--- src/rtl/latch_seven_seg_display.sv ---
// latch_seven_seg_display
// Two-digit BCD event counter (00-99) driving two registered, active-high
// seven-segment displays (Display_L = tens, Display_R = units).
// Blanking darkens both displays without affecting the count.
// Optional feature macro: LSSD_LEADING_ZERO_BLANK_EN suppresses a leading
// zero in the tens digit (Display_L dark when tens == 0 and not blanked).
module latch_seven_seg_display (
    input  logic       clock,
    input  logic       reset,
    input  logic       Blanking,
    input  logic       Enable,
    output logic [6:0] Display_L,
    output logic [6:0] Display_R
);

    localparam logic [6:0] SEG_DARK = 7'h00;
    localparam logic [6:0] SEG_ZERO = 7'h7E;

`ifdef LSSD_LEADING_ZERO_BLANK_EN
    localparam logic [6:0] RST_L = SEG_DARK;
`else
    localparam logic [6:0] RST_L = SEG_ZERO;
`endif

    logic [3:0] tens, units;
    logic [3:0] tens_nxt, units_nxt;
    logic [6:0] seg_l_nxt, seg_r_nxt;

    // BCD digit to a..g segments (bit6 = a); codes 10-15 stay dark
    function automatic logic [6:0] seg_decode(input logic [3:0] d);
        case (d)
            4'd0:    seg_decode = 7'h7E;
            4'd1:    seg_decode = 7'h30;
            4'd2:    seg_decode = 7'h6D;
            4'd3:    seg_decode = 7'h79;
            4'd4:    seg_decode = 7'h33;
            4'd5:    seg_decode = 7'h5B;
            4'd6:    seg_decode = 7'h5F;
            4'd7:    seg_decode = 7'h70;
            4'd8:    seg_decode = 7'h7F;
            4'd9:    seg_decode = 7'h7B;
            default: seg_decode = 7'h00;
        endcase
    endfunction

    // Next count: BCD increment with units->tens carry and 99->00 wrap
    always_comb begin
        tens_nxt  = tens;
        units_nxt = units;
        if (Enable) begin
            if (units == 4'd9) begin
                units_nxt = 4'd0;
                tens_nxt  = (tens == 4'd9) ? 4'd0 : tens + 4'd1;
            end else begin
                units_nxt = units + 4'd1;
            end
        end
    end

    // Segments are decoded from the next count so displays never lag the count
    always_comb begin
        seg_r_nxt = seg_decode(units_nxt);
`ifdef LSSD_LEADING_ZERO_BLANK_EN
        seg_l_nxt = (tens_nxt == 4'd0) ? SEG_DARK : seg_decode(tens_nxt);
`else
        seg_l_nxt = seg_decode(tens_nxt);
`endif
    end

    // Count register: reset clears, otherwise load next (hold when disabled)
    always_ff @(posedge clock) begin
        if (reset) begin
            tens  <= 4'd0;
            units <= 4'd0;
        end else begin
            tens  <= tens_nxt;
            units <= units_nxt;
        end
    end

    // Display registers: reset shows "00", blanking darkens, else show count
    always_ff @(posedge clock) begin
        if (reset) begin
            Display_L <= RST_L;
            Display_R <= SEG_ZERO;
        end else if (Blanking) begin
            Display_L <= SEG_DARK;
            Display_R <= SEG_DARK;
        end else begin
            Display_L <= seg_l_nxt;
            Display_R <= seg_r_nxt;
        end
    end

endmodule

--- config.mk ---
export PLATFORM = asap7
export DESIGN_NAME = latch_seven_seg_display
export DESIGN_NICKNAME = d
export VERILOG_FILES = /design/src/rtl/latch_seven_seg_display.sv
export SDC_FILE = /design/constraint.sdc
export NUM_CORES = 1
export LEC_CHECK = 0
export ABC_AREA = 1
export BUFFER_PORTS_ARGS = -buffer_cell BUFx2_ASAP7_75t_R
export CAP_MARGIN = 20
export CORE_UTILIZATION = 45
export CORNER = TC
export CTS_BUF_LIST = BUFx8_ASAP7_75t_R
export CTS_CLUSTER_DIAMETER = 50
export DETAILED_ROUTE_END_ITERATION = 10
export PLACE_DENSITY = 0.72
export RECOVER_POWER = 100
export SLEW_MARGIN = 20
export SYNTH_ARGS = -nofsm -noshare
export SYNTH_HDL_FRONTEND = slang
export SYNTH_SLANG_ARGS = --single-unit
--- constraint.sdc ---
# times in ps, capacitances in fF
create_clock -name clock -period 402 [get_ports clock]
set_input_delay 40.2 -clock clock [delete_from_list [all_inputs] [get_ports clock]]
set_output_delay 40.2 -clock clock [all_outputs]
set_load 10 [all_outputs]
==> Yosys cells after proc, flatten, opt, wreduce, memory -nomap -nowiden <==
Memories as Yosys holds them, arrays and structs flattened.
Index checks and enable logic that the tools add are counted.
{ "classes": {"n_addsub": 2, "n_mul": 0, "div": 0, "magnitude_cmp": 0, "n_eq_ne": 2, "shift": 0, "muxes": 7, "bitwise_logic": 0, "reduce_logical": 1} }
{ "ops": {"columns": ["operator", "count"], "rows": [
  ["$mux W4", 5],
  ["$mux W7", 2],
  ["$add A4 B1 Y4 const B", 2],
  ["$eq A4 B4 Y1 const B", 2],
  ["$reduce_or A2 Y1", 1]
]} }
{ "totals": {"reg_bits": 22, "latch_bits": 0, "ram_bits": 0, "romBits": 224, "input_bits": 4, "n_memories": 2} }
{ "mem_list": {"columns": ["name", "words", "word_bits", "rd", "rd_clocked_by_memory_dff", "wr", "line", "text"], "rows": [
  ["(no name shown)", 16, 7, 1, 0, 0, "31", "case (d)"],
  ["(no name shown)", 16, 7, 1, 0, 0, "31", null]
]} }

==> Depth between registers and ports, before layout <==
Gate-level depths: netlist of the first run.
An unclocked memory read counts as a cell.
{ "depth": {"ltp_word": 6, "ltp_mapped": 10} }

==> Worst setup path after synthesis of the first run <==
OpenSTA, ideal clock, no wires.
{ "synth_timing": {"path_kind": "flip-flop to flip-flop", "startpoint": "register units[1]", "endpoint": "register Display_R[3]", "setup_time_ps": 21.1, "arrival_ps": 262.2, "required_time_ps": 380.9, "slack_ps": 118.8, "stages_incl_launch_ff": 8, "path_buffers": 0, "period_less_slack_ps": 283.2, "path_cell_list": "DFFHQNx1 -> INVx1 -> NAND2x2 -> NOR2x2 -> XOR2x2 -> NOR2x2 -> AO21x2 -> OAI21x1"} }
{ "synth_via": {"elab_chain_cells": 5, "word_cells_on_any_way": 6, "cone_classes": "1 x add/sub; 1 x eq/ne; 3 x mux; 1 x memory"} }
{ "synth_lines": {"columns": ["item", "line", "text"], "rows": [
  ["from (decl)", "25", "logic [3:0] tens, units;"],
  ["from (signal assigned)", "77", "units <= units_nxt;"],
  ["$add A4 B1 Y4 / $eq A4 B4 Y1 (equally long branches)", "55, 51", null],
  ["$mux W4", "51", "if (units == 4'd9) begin"],
  ["$mux W4 *", "50", "if (Enable) begin"],
  ["$mem_v2 Z16 W7 *", null, null],
  ["$mux W7 *", "86", "end else if (Blanking) begin"],
  ["to (signal assigned)", "91", "Display_R <= seg_r_nxt;"],
  ["to (decl)", "13", "output logic [6:0] Display_R"]
]} }
Mark *: on every way between the ends. The rest lies on a longest branch, timed or not.
A chain may end at the register's enable or synchronous reset.

==> Worst setup path in the final report of the first run <==
{ "layout_timing": {"startpoint": "register units[0]", "endpoint": "register Display_L[6]"} }
{ "layout_via": {"elab_chain_cells": 5} }
{ "layout_lines": {"columns": ["item", "line", "text"], "rows": [
  ["$eq A4 B4 Y1", "51", null],
  ["$mux W4", "51", null],
  ["$mux W4", "50", null],
  ["$mem_v2 Z16 W7", null, null],
  ["$mux W7", "86", null],
  ["to (signal assigned)", "90", "Display_L <= seg_l_nxt;"],
  ["to (decl)", "12", "output logic [6:0] Display_L,"]
]} }
Every way passes these cells.

==> out/qor.yml, run 1 <==
worst_setup_path:
  end_kind: "flip-flop"
  critical_path_peak_fanout: 5
  crit_arrival_ps: 351
  cp_slowest_cell: "DFFHQNx1"
  required_ps: 431
  critPathLaunchType: "flip-flop"
  slowest_delay_ps: 68
  path_cells: "INVx1 -> NAND3x1 -> NOR2x1 -> XOR2x2 -> NAND2x2 -> OAI21x1 -> AND2x2 -> OAI21x1"
  critPathKind: "reg2reg"
  crit_top_cell: "OAI21x1"
yosys:
  synth_flop_cell: "DFFHQNx1"
  synth_area_leaders: "DFFHQNx1 32%, OAI21x1 14%, NOR2x1 7.9%, INVx1 6.0%, NAND2x2 5.9%"
  synth_xor_area_share_pct: 3.235
  yosysWarnings: 1
  syn_inst: 157
  yosysUniqueCellTypes: 25
  synth_compound_area_share_pct: 21.40
  syn_avg_cell_area_um2: 0.1263
  synth_comb_area_leader: "simple AND/OR/NAND/NOR gates"
  synthAdderAreaFrac_pct: 0
  synthDominantCellAreaShare_pct: 32.35
  yosys.area_share.simple_pct: 34.19
  ys_seq_area_share_pct: 32.35
  ys_seq_elements: 22
  synth_nets: 161
  synthArstFlopShare_pct: 0
  yosysTopAreaCell: "DFFHQNx1"
  netlist_area_um2: 19.83
sta:
  min_period_over_period_pct: 79.89
  fin_ws_ps: 80.82
  fin_tns_setup_ps: 0
  setup_violations: 0
  tightest_slew_ps: 158.5
  timing.max_slew.rel_slack_pct: 50.46
  fin_worst_skew_ps: 2.053
  fin_crit_ps: 321.2
  slew_viol_final: 0
  hold_violations: 0
  fmax_ghz: 3.114
  rsz0062_at_grt: "false"
floorplanning:
  std_cell_rows: 24
  die_h_um: 8.638
  core-area_um2: 42.69
  die-area_um2: 74.62
  io_pins: 18
  die_w_um: 8.638
  initial_utilization_pct: 46.45
layout:
  drive_gt1_share_pct: 29.14
  fin_cells: 223
  area_growth_pct: 13.01
  regArea_um2: 6.415
  utilization_pct: 52.49
  final_nets: 180
  multi_input_area_um2: 11.28
  n_fill_cell: 227
  antenna_cells: 0
route:
  vias: 1178
  first_pass_iters: 2
  ant_nets: 0
  finalWirelength_um: 273
  wire_per_inst_um: 1.224
  drt_iter0_markers: 10
  route.detailed.drc: 0
  viasPerCell: 5.283
clock_network:
  clock_latency_ps: 45
  cts_hold_buffers: 0
  cts-buffers-inserted: 3
  h-tree-depth: 1
  cts_root_buffer: "BUFx8"
  cts-resized-gates: 0
  cts_sinks: 22
  cts_setup_buffers: 0
  clkTransAtPathRegs_ps: 17
  clockBufferDepth: 2
  cts_tree: "done"
global_routing:
  grt_pass1_wl_um: 497
  grt_use_m3_pct: 10.53
  gr-total-overflow: 0
  grt_pass1_vias: 1208
  grt_max_degree: 15
  busiest_layer: "M2"
  track_usage_pct: 5.084
  use_m2_pct: 10.75
  gr-usage-m4_pct: 1.796
placed_design:
  portBuffers: 17
  place_congestion: 0.4789
  pre_cts_slack_ps: 105.5
  place_inst: 219
  hpwl_um: 234.2
power_and_ir_drop:
  vdd_drop_max_mv: 1.690
  power_mw: 0.1469
  power.density_mw_per_mm2: 6556
  leakage_nw: 19.08
run_status:
  outcome: "complete, no violations"
run:
  cap_violations: 0
hold_path:
  hold_path_class: "in2reg"
[critical path, delay by kind of cell, from the launching register on]
kind,cells,cell delay [ps]
simple gates,4,128
flops,1,68
xor+xnor,1,48
compound gates,2,31
buf+inv,1,28
[sequential cells by signal (all words and copies together), names as in the netlist]
name and cells:
tens 4, Display_R 7, Display_L 7, units 4
[area by class of cell]
type / count / share of cell area (%)
tap: 48 / 6.246
sequential: 22 / 28.63
clock buffer: 3 / 2.342
multi-input combinational: 100 / 50.36
clock inverter: 1 / 0.3253
inverter: 32 / 6.571
timing repair buffer: 17 / 5.530
[final timing paths]
check | from | endpoint | slack (ps) | cells past startpoint
setup / recovery | units[0]$_SDFF_PP0_ | Display_L[6]$_SDFF_PP1_ | 81 | 8
hold / removal | reset | units[1]$_SDFF_PP0_ | 23 | 2
setup reg to reg | units[0]$_SDFF_PP0_ | Display_L[6]$_SDFF_PP1_ | 81 | 8
hold reg to reg | units[1]$_SDFF_PP0_ | Display_R[5]$_SDFF_PP1_ | 99 | 3
[through the flow]
stage               hold WS, ps  cell area [µm²]
detailed placement        73.80            22.25
global placement          73.83            22.25
finish                    23.16            22.41
CTS                       23.22            22.85
global route              25.38            22.41
floorplan                 60.70            19.83
[synthesized netlist by cell type, types with 2 or more instances]
master    number
AO21x1         4
NAND3x1        3
BUFx2          3
INVx1         27
INVx2          2
NOR2x1        18
AND2x2         7
NOR2x2         6
INVx3          2
OA21x2         4
DFFHQNx1      22
NAND2x2        8
XOR2x2         4
OAI21x1       23
NOR3x1         5
NAND2x1        5
AOI21x1        6
[report_power, final]
| group | internal (mW) | leakage (nW) | switching (mW) |
|---|---|---|---|
| Combinational | 0.00885 | 13.4 | 0.0214 |
| Clock | 0.0265 | 0.793 | 0.0210 |
| Sequential | 0.0676 | 4.91 | 0.00160 |
| Total | 0.103 | 19.1 | 0.0440 |
[layer usage]
layer	vias up	part of all wire (%)	wire, µm
M1	524	-	-
M2	608	39	107
M3	36	52	142
M4	10	5.5	15
M5	0	2.6	7
M6	0	0	0
M7	-	0	0
[logic make-up (layout without fill, tap and decap cells)]
family	Yosys count	in the layout
AND/OR/NAND/NOR	58	58
AO/OA/AOI/OAI	38	38
buffers and inverters	35	53
flip-flops	22	22
XOR/XNOR	4	4
[cells in the final DEF, fill, tap and decap left out]
cell type   n
DFFHQNx1   22
OAI21x1    23
OR2x2       1
AND2x2      7
NOR2x2      4
NOR2x1     20
AND2x4      1
INVx3       3
XOR2x2      4
AND3x1      1
INVx2       1
NOR3x1      5
OR5x1       1
NAND3x1     4
NAND2x2     6
INVx1      29
BUFx2      17
AOI21x1     6
AND4x1      1
BUFx8       3
AO21x1      5
NAND2x1     7
OA21x2      4
Note: power is estimated with default switching activity, not from simulation.
==> inputs of run 2 (changes only) <==
- PLACE_DENSITY: 0.72 -> 0.74
- clock period: 402 -> 290 ps (I/O delays scaled with it)
==> out/qor.yml, run 2 (synthesized netlist as in run 1, its figures left out) <==
worst_setup_path:
  path_cells: "INVx1 -> NAND2x2 -> NOR2x2 -> XOR2x2 -> NOR2x1 -> BUFx2 -> OAI21x1 -> AO21x1"  # was INVx1 -> NAND3x1 -> NOR2x1 -> XOR2x2 -> NAND2x2 -> OAI21x1 -> AND2x2 -> OAI21x1
  crit_arrival_ps: 307  # was 351 ps
  critical-path-top-delay-family: "flip-flops"  # was simple AND/OR/NAND/NOR gates
  critical_path_peak_fanout: 5  # unchanged
  required_ps: 325  # was 431 ps
  cp_slowest_cell: "DFFHQNx1"  # unchanged
  end_kind: "flip-flop"  # unchanged
  slowest_delay_ps: 69  # was 68 ps
  cp_num_buf_inv: 2  # was 1
  critPathLaunchType: "flip-flop"  # unchanged
  critPathKind: "reg2reg"  # unchanged
route:
  first_pass_iters: 2  # unchanged
  m3WireLength_um: 150  # was 142 µm
  route.detailed.drc: 0  # unchanged
  finalWirelength_um: 293  # was 273 µm
  wire_per_inst_um: 1.268  # was 1.224 µm
  vias: 1238  # was 1,178
  ant_nets: 0  # unchanged
  dr_wl_m4_um: 13  # was 15 µm
  drt_iter0_markers: 8  # was 10
  m2_length_um: 118  # was 107 µm
  viasPerCell: 5.359  # was 5.283
power_and_ir_drop:
  leakage_nw: 21.18  # was 19.08 nW
  power.density_mw_per_mm2: 9091  # was 6556 mW/mm²
  power_mw: 0.2145  # was 0.1469 mW
  vdd_drop_max_mv: 2.159  # was 1.690 mV
global_routing:
  use_m2_pct: 11.80  # was 10.75%
  grt_pass1_vias: 1267  # was 1,208
  track_usage_pct: 5.614  # was 5.084%
  grt_max_degree: 13  # was 15
  gr-total-overflow: 0  # unchanged
  busiest_layer: "M2"  # unchanged
  gr-usage-m4_pct: 2.123  # was 1.796%
  grt_pass1_wl_um: 544  # was 497 µm
  grt_use_m3_pct: 11.37  # was 10.53%
sta:
  rsz0062_at_grt: "false"  # unchanged
  timing.max_slew.rel_slack_pct: 66.94  # was 50.46%
  tightest_slew_ps: 105.8  # was 158.5 ps
  fin_ws_ps: 18.05  # was 80.82 ps
  fin_worst_skew_ps: 1.756  # was 2.053 ps
  fmax_ghz: 3.677  # was 3.114 GHz
  setup_violations: 0  # unchanged
  min_period_over_period_pct: 93.77  # was 79.89%
  fin_crit_ps: 271.9  # was 321.2 ps
  hold_violations: 0  # unchanged
  fin_tns_setup_ps: 0  # unchanged
  hold_ws_ps: 12.01  # was 23.16 ps
  slew_viol_final: 0  # unchanged
clock_network:
  cts_root_buffer: "BUFx8"  # unchanged
  clock_latency_ps: 45  # about the same
  cts_tree: "done"  # unchanged
  clockBufferDepth: 2  # unchanged
  clkTransAtPathRegs_ps: 16  # was 17 ps
  cts-buffers-inserted: 3  # unchanged
  h-tree-depth: 1  # unchanged
  cts_sinks: 22  # unchanged
floorplanning:
  io_pins: 18  # unchanged
  die_h_um: 8.638  # unchanged
  die_w_um: 8.638  # unchanged
  die-area_um2: 74.62  # unchanged
  core-area_um2: 42.69  # unchanged
  initial_utilization_pct: 46.45  # unchanged
  std_cell_rows: 24  # unchanged
placed_design:
  hpwl_um: 252.5  # was 234.2 µm
  portBuffers: 17  # unchanged
  dpl_cell_area_um2: 22.95  # was 22.25 µm²
  pre_cts_slack_ps: 5.774  # was 105.5 ps
  place_congestion: 0.4770  # was 0.4789
  place_inst: 227  # was 219
layout:
  drive_gt1_share_pct: 36.61  # was 29.14%
  final_common_cell: "INVx1"  # unchanged
  reg.largest.list: "Display_L: 7 flops, Display_R: 7 flops"  # unchanged
  fin_area_um2: 23.59  # was 22.41 µm²
  area_growth_pct: 18.97  # was 13.01%
  utilization_pct: 55.26  # was 52.49%
  final_nets: 188  # was 180
  fin_cells: 231  # was 223
  most-common-layout-cells: "27 x INVx1, 23 x OAI21x1, 21 x DFFHQNx1, 19 x NOR2x1, 18 x BUFx2"  # was 29 x INVx1, 23 x OAI21x1, 22 x DFFHQNx1, 20 x NOR2x1, 17 x BUFx2
  antenna_cells: 0  # unchanged
run_status:
  outcome: "complete, no violations"  # unchanged
hold_path:
  hold_path_class: "in2reg"  # unchanged
run:
  cap_violations: 0  # unchanged
[run 2: area by class of cell]
cell class	instances	area (µm²)
clock buffer	4	0.6998
fill	238	19.10
inverter	32	1.531
multi-input combinational	100	11.61
sequential	22	6.430
tap	48	1.400
timing repair buffer	25	1.925
[run 2: power by group]
part           switching (mW)  leakage, nW  total (mW)  internal, mW
Sequential            0.00217         4.96      0.0961        0.0939
Clock                  0.0278        0.955      0.0746        0.0468
Combinational          0.0308         15.3      0.0438        0.0130
Total                  0.0608         21.2       0.214         0.154
[run 2: worst paths after layout]
check                           start                       to  slack [ps]  cells after the start
setup / recovery  units[1]$_SDFF_PP0_  Display_R[6]$_SDFF_PP1_          18                      8
hold / removal                  reset      units[0]$_SDFF_PP0_          12                      2
setup reg to reg  units[1]$_SDFF_PP0_  Display_R[6]$_SDFF_PP1_          18                      8
hold reg to reg    tens[0]$_SDFF_PP0_       tens[0]$_SDFF_PP0_         101                      2
[run 2: what timing repair did]
item,CTS,global route
resized for setup,0,1
setup endpoints to repair,0,1
setup buffers,0,0
hold buffers,0,0
[run 2: per-layer routing]
| layer | part of all wire (%) | vias to the layer above |
|---|---|---|
| M1 | - | 539 |
| M2 | 40 | 653 |
| M3 | 51 | 34 |
| M4 | 4.4 | 12 |
| M5 | 3.4 | 0 |
| M6 | 0 | 0 |
| M7 | 0 | - |
[run 2: worst register-to-register path, stage by stage, from the launching register on]
cell      delay [ps]
DFFHQNx1          69
INVx1             34
NAND2x2           27
NOR2x2            15
XOR2x2            35
NOR2x1            15
BUFx2             33
OAI21x1           15
AO21x1            19
==> inputs of run 3 (changes only) <==
- RECOVER_POWER: 100 -> 25
==> out/qor.yml, run 3 (synthesized netlist as in run 1, its figures left out) <==
run_status:
  outcome: "complete, no violations"  # unchanged
route:
  route.detailed.drc: 0  # unchanged
  ant_nets: 0  # unchanged
  vias: 1234  # was 1,238
  viasPerCell: 5.342  # was 5.359
  first_pass_iters: 2  # unchanged
  drt_iter0_markers: 8  # unchanged
  finalWirelength_um: 293  # unchanged
  wire_per_inst_um: 1.268  # unchanged
sta:
  tightest_slew_ps: 105.3  # was 105.8 ps
  fin_worst_skew_ps: 1.756  # about the same
  setup_violations: 0  # unchanged
  hold_ws_ps: 12.01  # about the same
  fin_tns_setup_ps: 0  # unchanged
  fmax_ghz: 3.672  # was 3.677 GHz
  rsz0062_at_grt: "false"  # unchanged
  min_period_over_period_pct: 93.90  # was 93.77%
  timing.max_slew.rel_slack_pct: 67.08  # was 66.94%
  slew_viol_final: 0  # unchanged
  fin_crit_ps: 272.3  # was 271.9 ps
  hold_violations: 0  # unchanged
clock_network:
  clock_latency_ps: 45  # about the same
  clockBufferDepth: 2  # unchanged
  cts-buffers-inserted: 3  # unchanged
  h-tree-depth: 1  # unchanged
  cts_root_buffer: "BUFx8"  # unchanged
  clkTransAtPathRegs_ps: 16  # about the same
  cts_tree: "done"  # unchanged
  cts_sinks: 22  # unchanged
layout:
  fin_cells: 231  # unchanged
  antenna_cells: 0  # unchanged
  final_common_cell: "INVx1"  # unchanged
  utilization_pct: 55.43  # was 55.26%
  drive_gt1_share_pct: 37.16  # was 36.61%
  area_growth_pct: 19.34  # was 18.97%
  reg.largest.list: "Display_L: 7 flops, Display_R: 7 flops"  # unchanged
  most-common-layout-cells: "27 x INVx1, 23 x OAI21x1, 21 x DFFHQNx1, 18 x NOR2x1, 17 x BUFx2"  # was 27 x INVx1, 23 x OAI21x1, 21 x DFFHQNx1, 19 x NOR2x1, 18 x BUFx2
  final_nets: 188  # unchanged
worst_setup_path:
  critPathKind: "reg2reg"  # unchanged
  critical-path-top-delay-family: "simple AND/OR/NAND/NOR gates"  # was flip-flops
  end_kind: "flip-flop"  # unchanged
  cp_num_buf_inv: 1  # was 2
  critical_path_peak_fanout: 5  # unchanged
  crit_top_cell: "OAI21x1"
  crit_arrival_ps: 304  # was 307 ps
  required_ps: 322  # was 325 ps
  path_cells: "INVx4 -> NAND3x2 -> NOR2x2 -> XOR2x2 -> NAND2x2 -> OAI21x1 -> AND2x2 -> OAI21x1"  # was INVx1 -> NAND2x2 -> NOR2x2 -> XOR2x2 -> NOR2x1 -> BUFx2 -> OAI21x1 -> AO21x1
  cp_slowest_cell: "DFFHQNx2"  # was DFFHQNx1
  critPathLaunchType: "flip-flop"  # unchanged
  slowest_delay_ps: 71  # was 69 ps
power_and_ir_drop:
  vdd_drop_max_mv: 2.159  # about the same
  seq_power_share_pct: 44.8  # about the same
  switching_share_pct: 28.35  # about the same
  p_sw_mw: 0.06080  # about the same
  internal-power_mw: 0.1536  # about the same
  power_mw: 0.2145  # unchanged
  power.density_mw_per_mm2: 9063  # was 9091 mW/mm²
  leakage_nw: 21.34  # was 21.18 nW
  clkPwrFrac_pct: 34.8  # about the same
  p_comb_share_pct: 20.4  # about the same
hold_path:
  hold_path_class: "in2reg"  # unchanged
floorplanning:
  initial_utilization_pct: 46.45  # unchanged
  die_w_um: 8.638  # unchanged
  std_cell_rows: 24  # unchanged
  die-area_um2: 74.62  # unchanged
  core-area_um2: 42.69  # unchanged
  io_pins: 18  # unchanged
  die_h_um: 8.638  # unchanged
global_routing:
  track_usage_pct: 5.614  # unchanged
  grt_pass1_vias: 1267  # unchanged
  grt_pass1_wl_um: 544  # unchanged
  gr-total-overflow: 0  # unchanged
  grt_max_degree: 13  # unchanged
run:
  cap_violations: 0  # unchanged
placed_design:
  place_inst: 227  # unchanged
  place_congestion: 0.4770  # unchanged
  portBuffers: 17  # unchanged
  hpwl_um: 252.5  # unchanged
## run 3: changes by cell type in the layout (fill, tap and decap cells not counted)
| cell | delta |
|---|---|
| BUFx3 | +1 |
| NOR2x1 | -1 |
| NOR2x2 | +1 |
| BUFx2 | -1 |
## run 3: what timing repair did
| action | 4_1_cts | 5_1_grt |
|---|---|---|
| gates resized for setup | 0 | 1 |
| setup buffers | 0 | 0 |
| hold endpoints to repair | 0 | 0 |
| hold buffers | 0 | 0 |
| endpoints found under the setup margin | 0 | 1 |
## run 3: path summary, 6_finish.rpt
path / from / cells after the start / endpoint / slack [ps]
hold / removal: reset / 2 / units[0]$_SDFF_PP0_ / 12
hold reg to reg: tens[0]$_SDFF_PP0_ / 2 / tens[0]$_SDFF_PP0_ / 101
setup / recovery: units[0]$_SDFF_PP0_ / 8 / Display_L[6]$_SDFF_PP1_ / 18
setup reg to reg: units[0]$_SDFF_PP0_ / 8 / Display_L[6]$_SDFF_PP1_ / 18
## run 3: power by group through the flow
| stage | clock network, mW | logic [mW] | registers (mW) |
|---|---|---|---|
| final | 0.0746 | 0.0438 | 0.0961 |
| after global routing | 0.0787 | 0.0457 | 0.0962 |
| after CTS | 0.0754 | 0.0441 | 0.0960 |
| after detailed placement | 0 | 0.0441 | 0.0988 |
| after global placement | 0 | 0.0437 | 0.0987 |
| after floorplan | 0 | 0.0363 | 0.0989 |
## run 3: per-layer routing
layer / up-vias / wire length [µm] / GRT usage, %
M7: - / 0 / 0
M6: 0 / 0 / 0
M5: 0 / 10 / 1.938
M1: 539 / - / -
M3: 34 / 151 / 11.37
M4: 12 / 13 / 2.123
M2: 649 / 117 / 11.80
## run 3: per-stage QoR
stage / cell area, µm² / setup slack [ps]
floorplan: 19.83 / 6.784
global placement: 22.95 / 9.407
detailed placement: 22.95 / 5.774
CTS: 23.65 / 8.790
global route: 23.66 / 6.465
finish: 23.66 / 17.69
## run 3: final cells by class
cell class | instances | area (µm²)
clock buffers | 4 | 0.6998
fillers | 237 | 19.03
inverters | 32 | 1.531
multi-input cells | 100 | 11.66
flip-flops and latches | 22 | 6.430
well taps | 48 | 1.400
repair buffers | 25 | 1.939
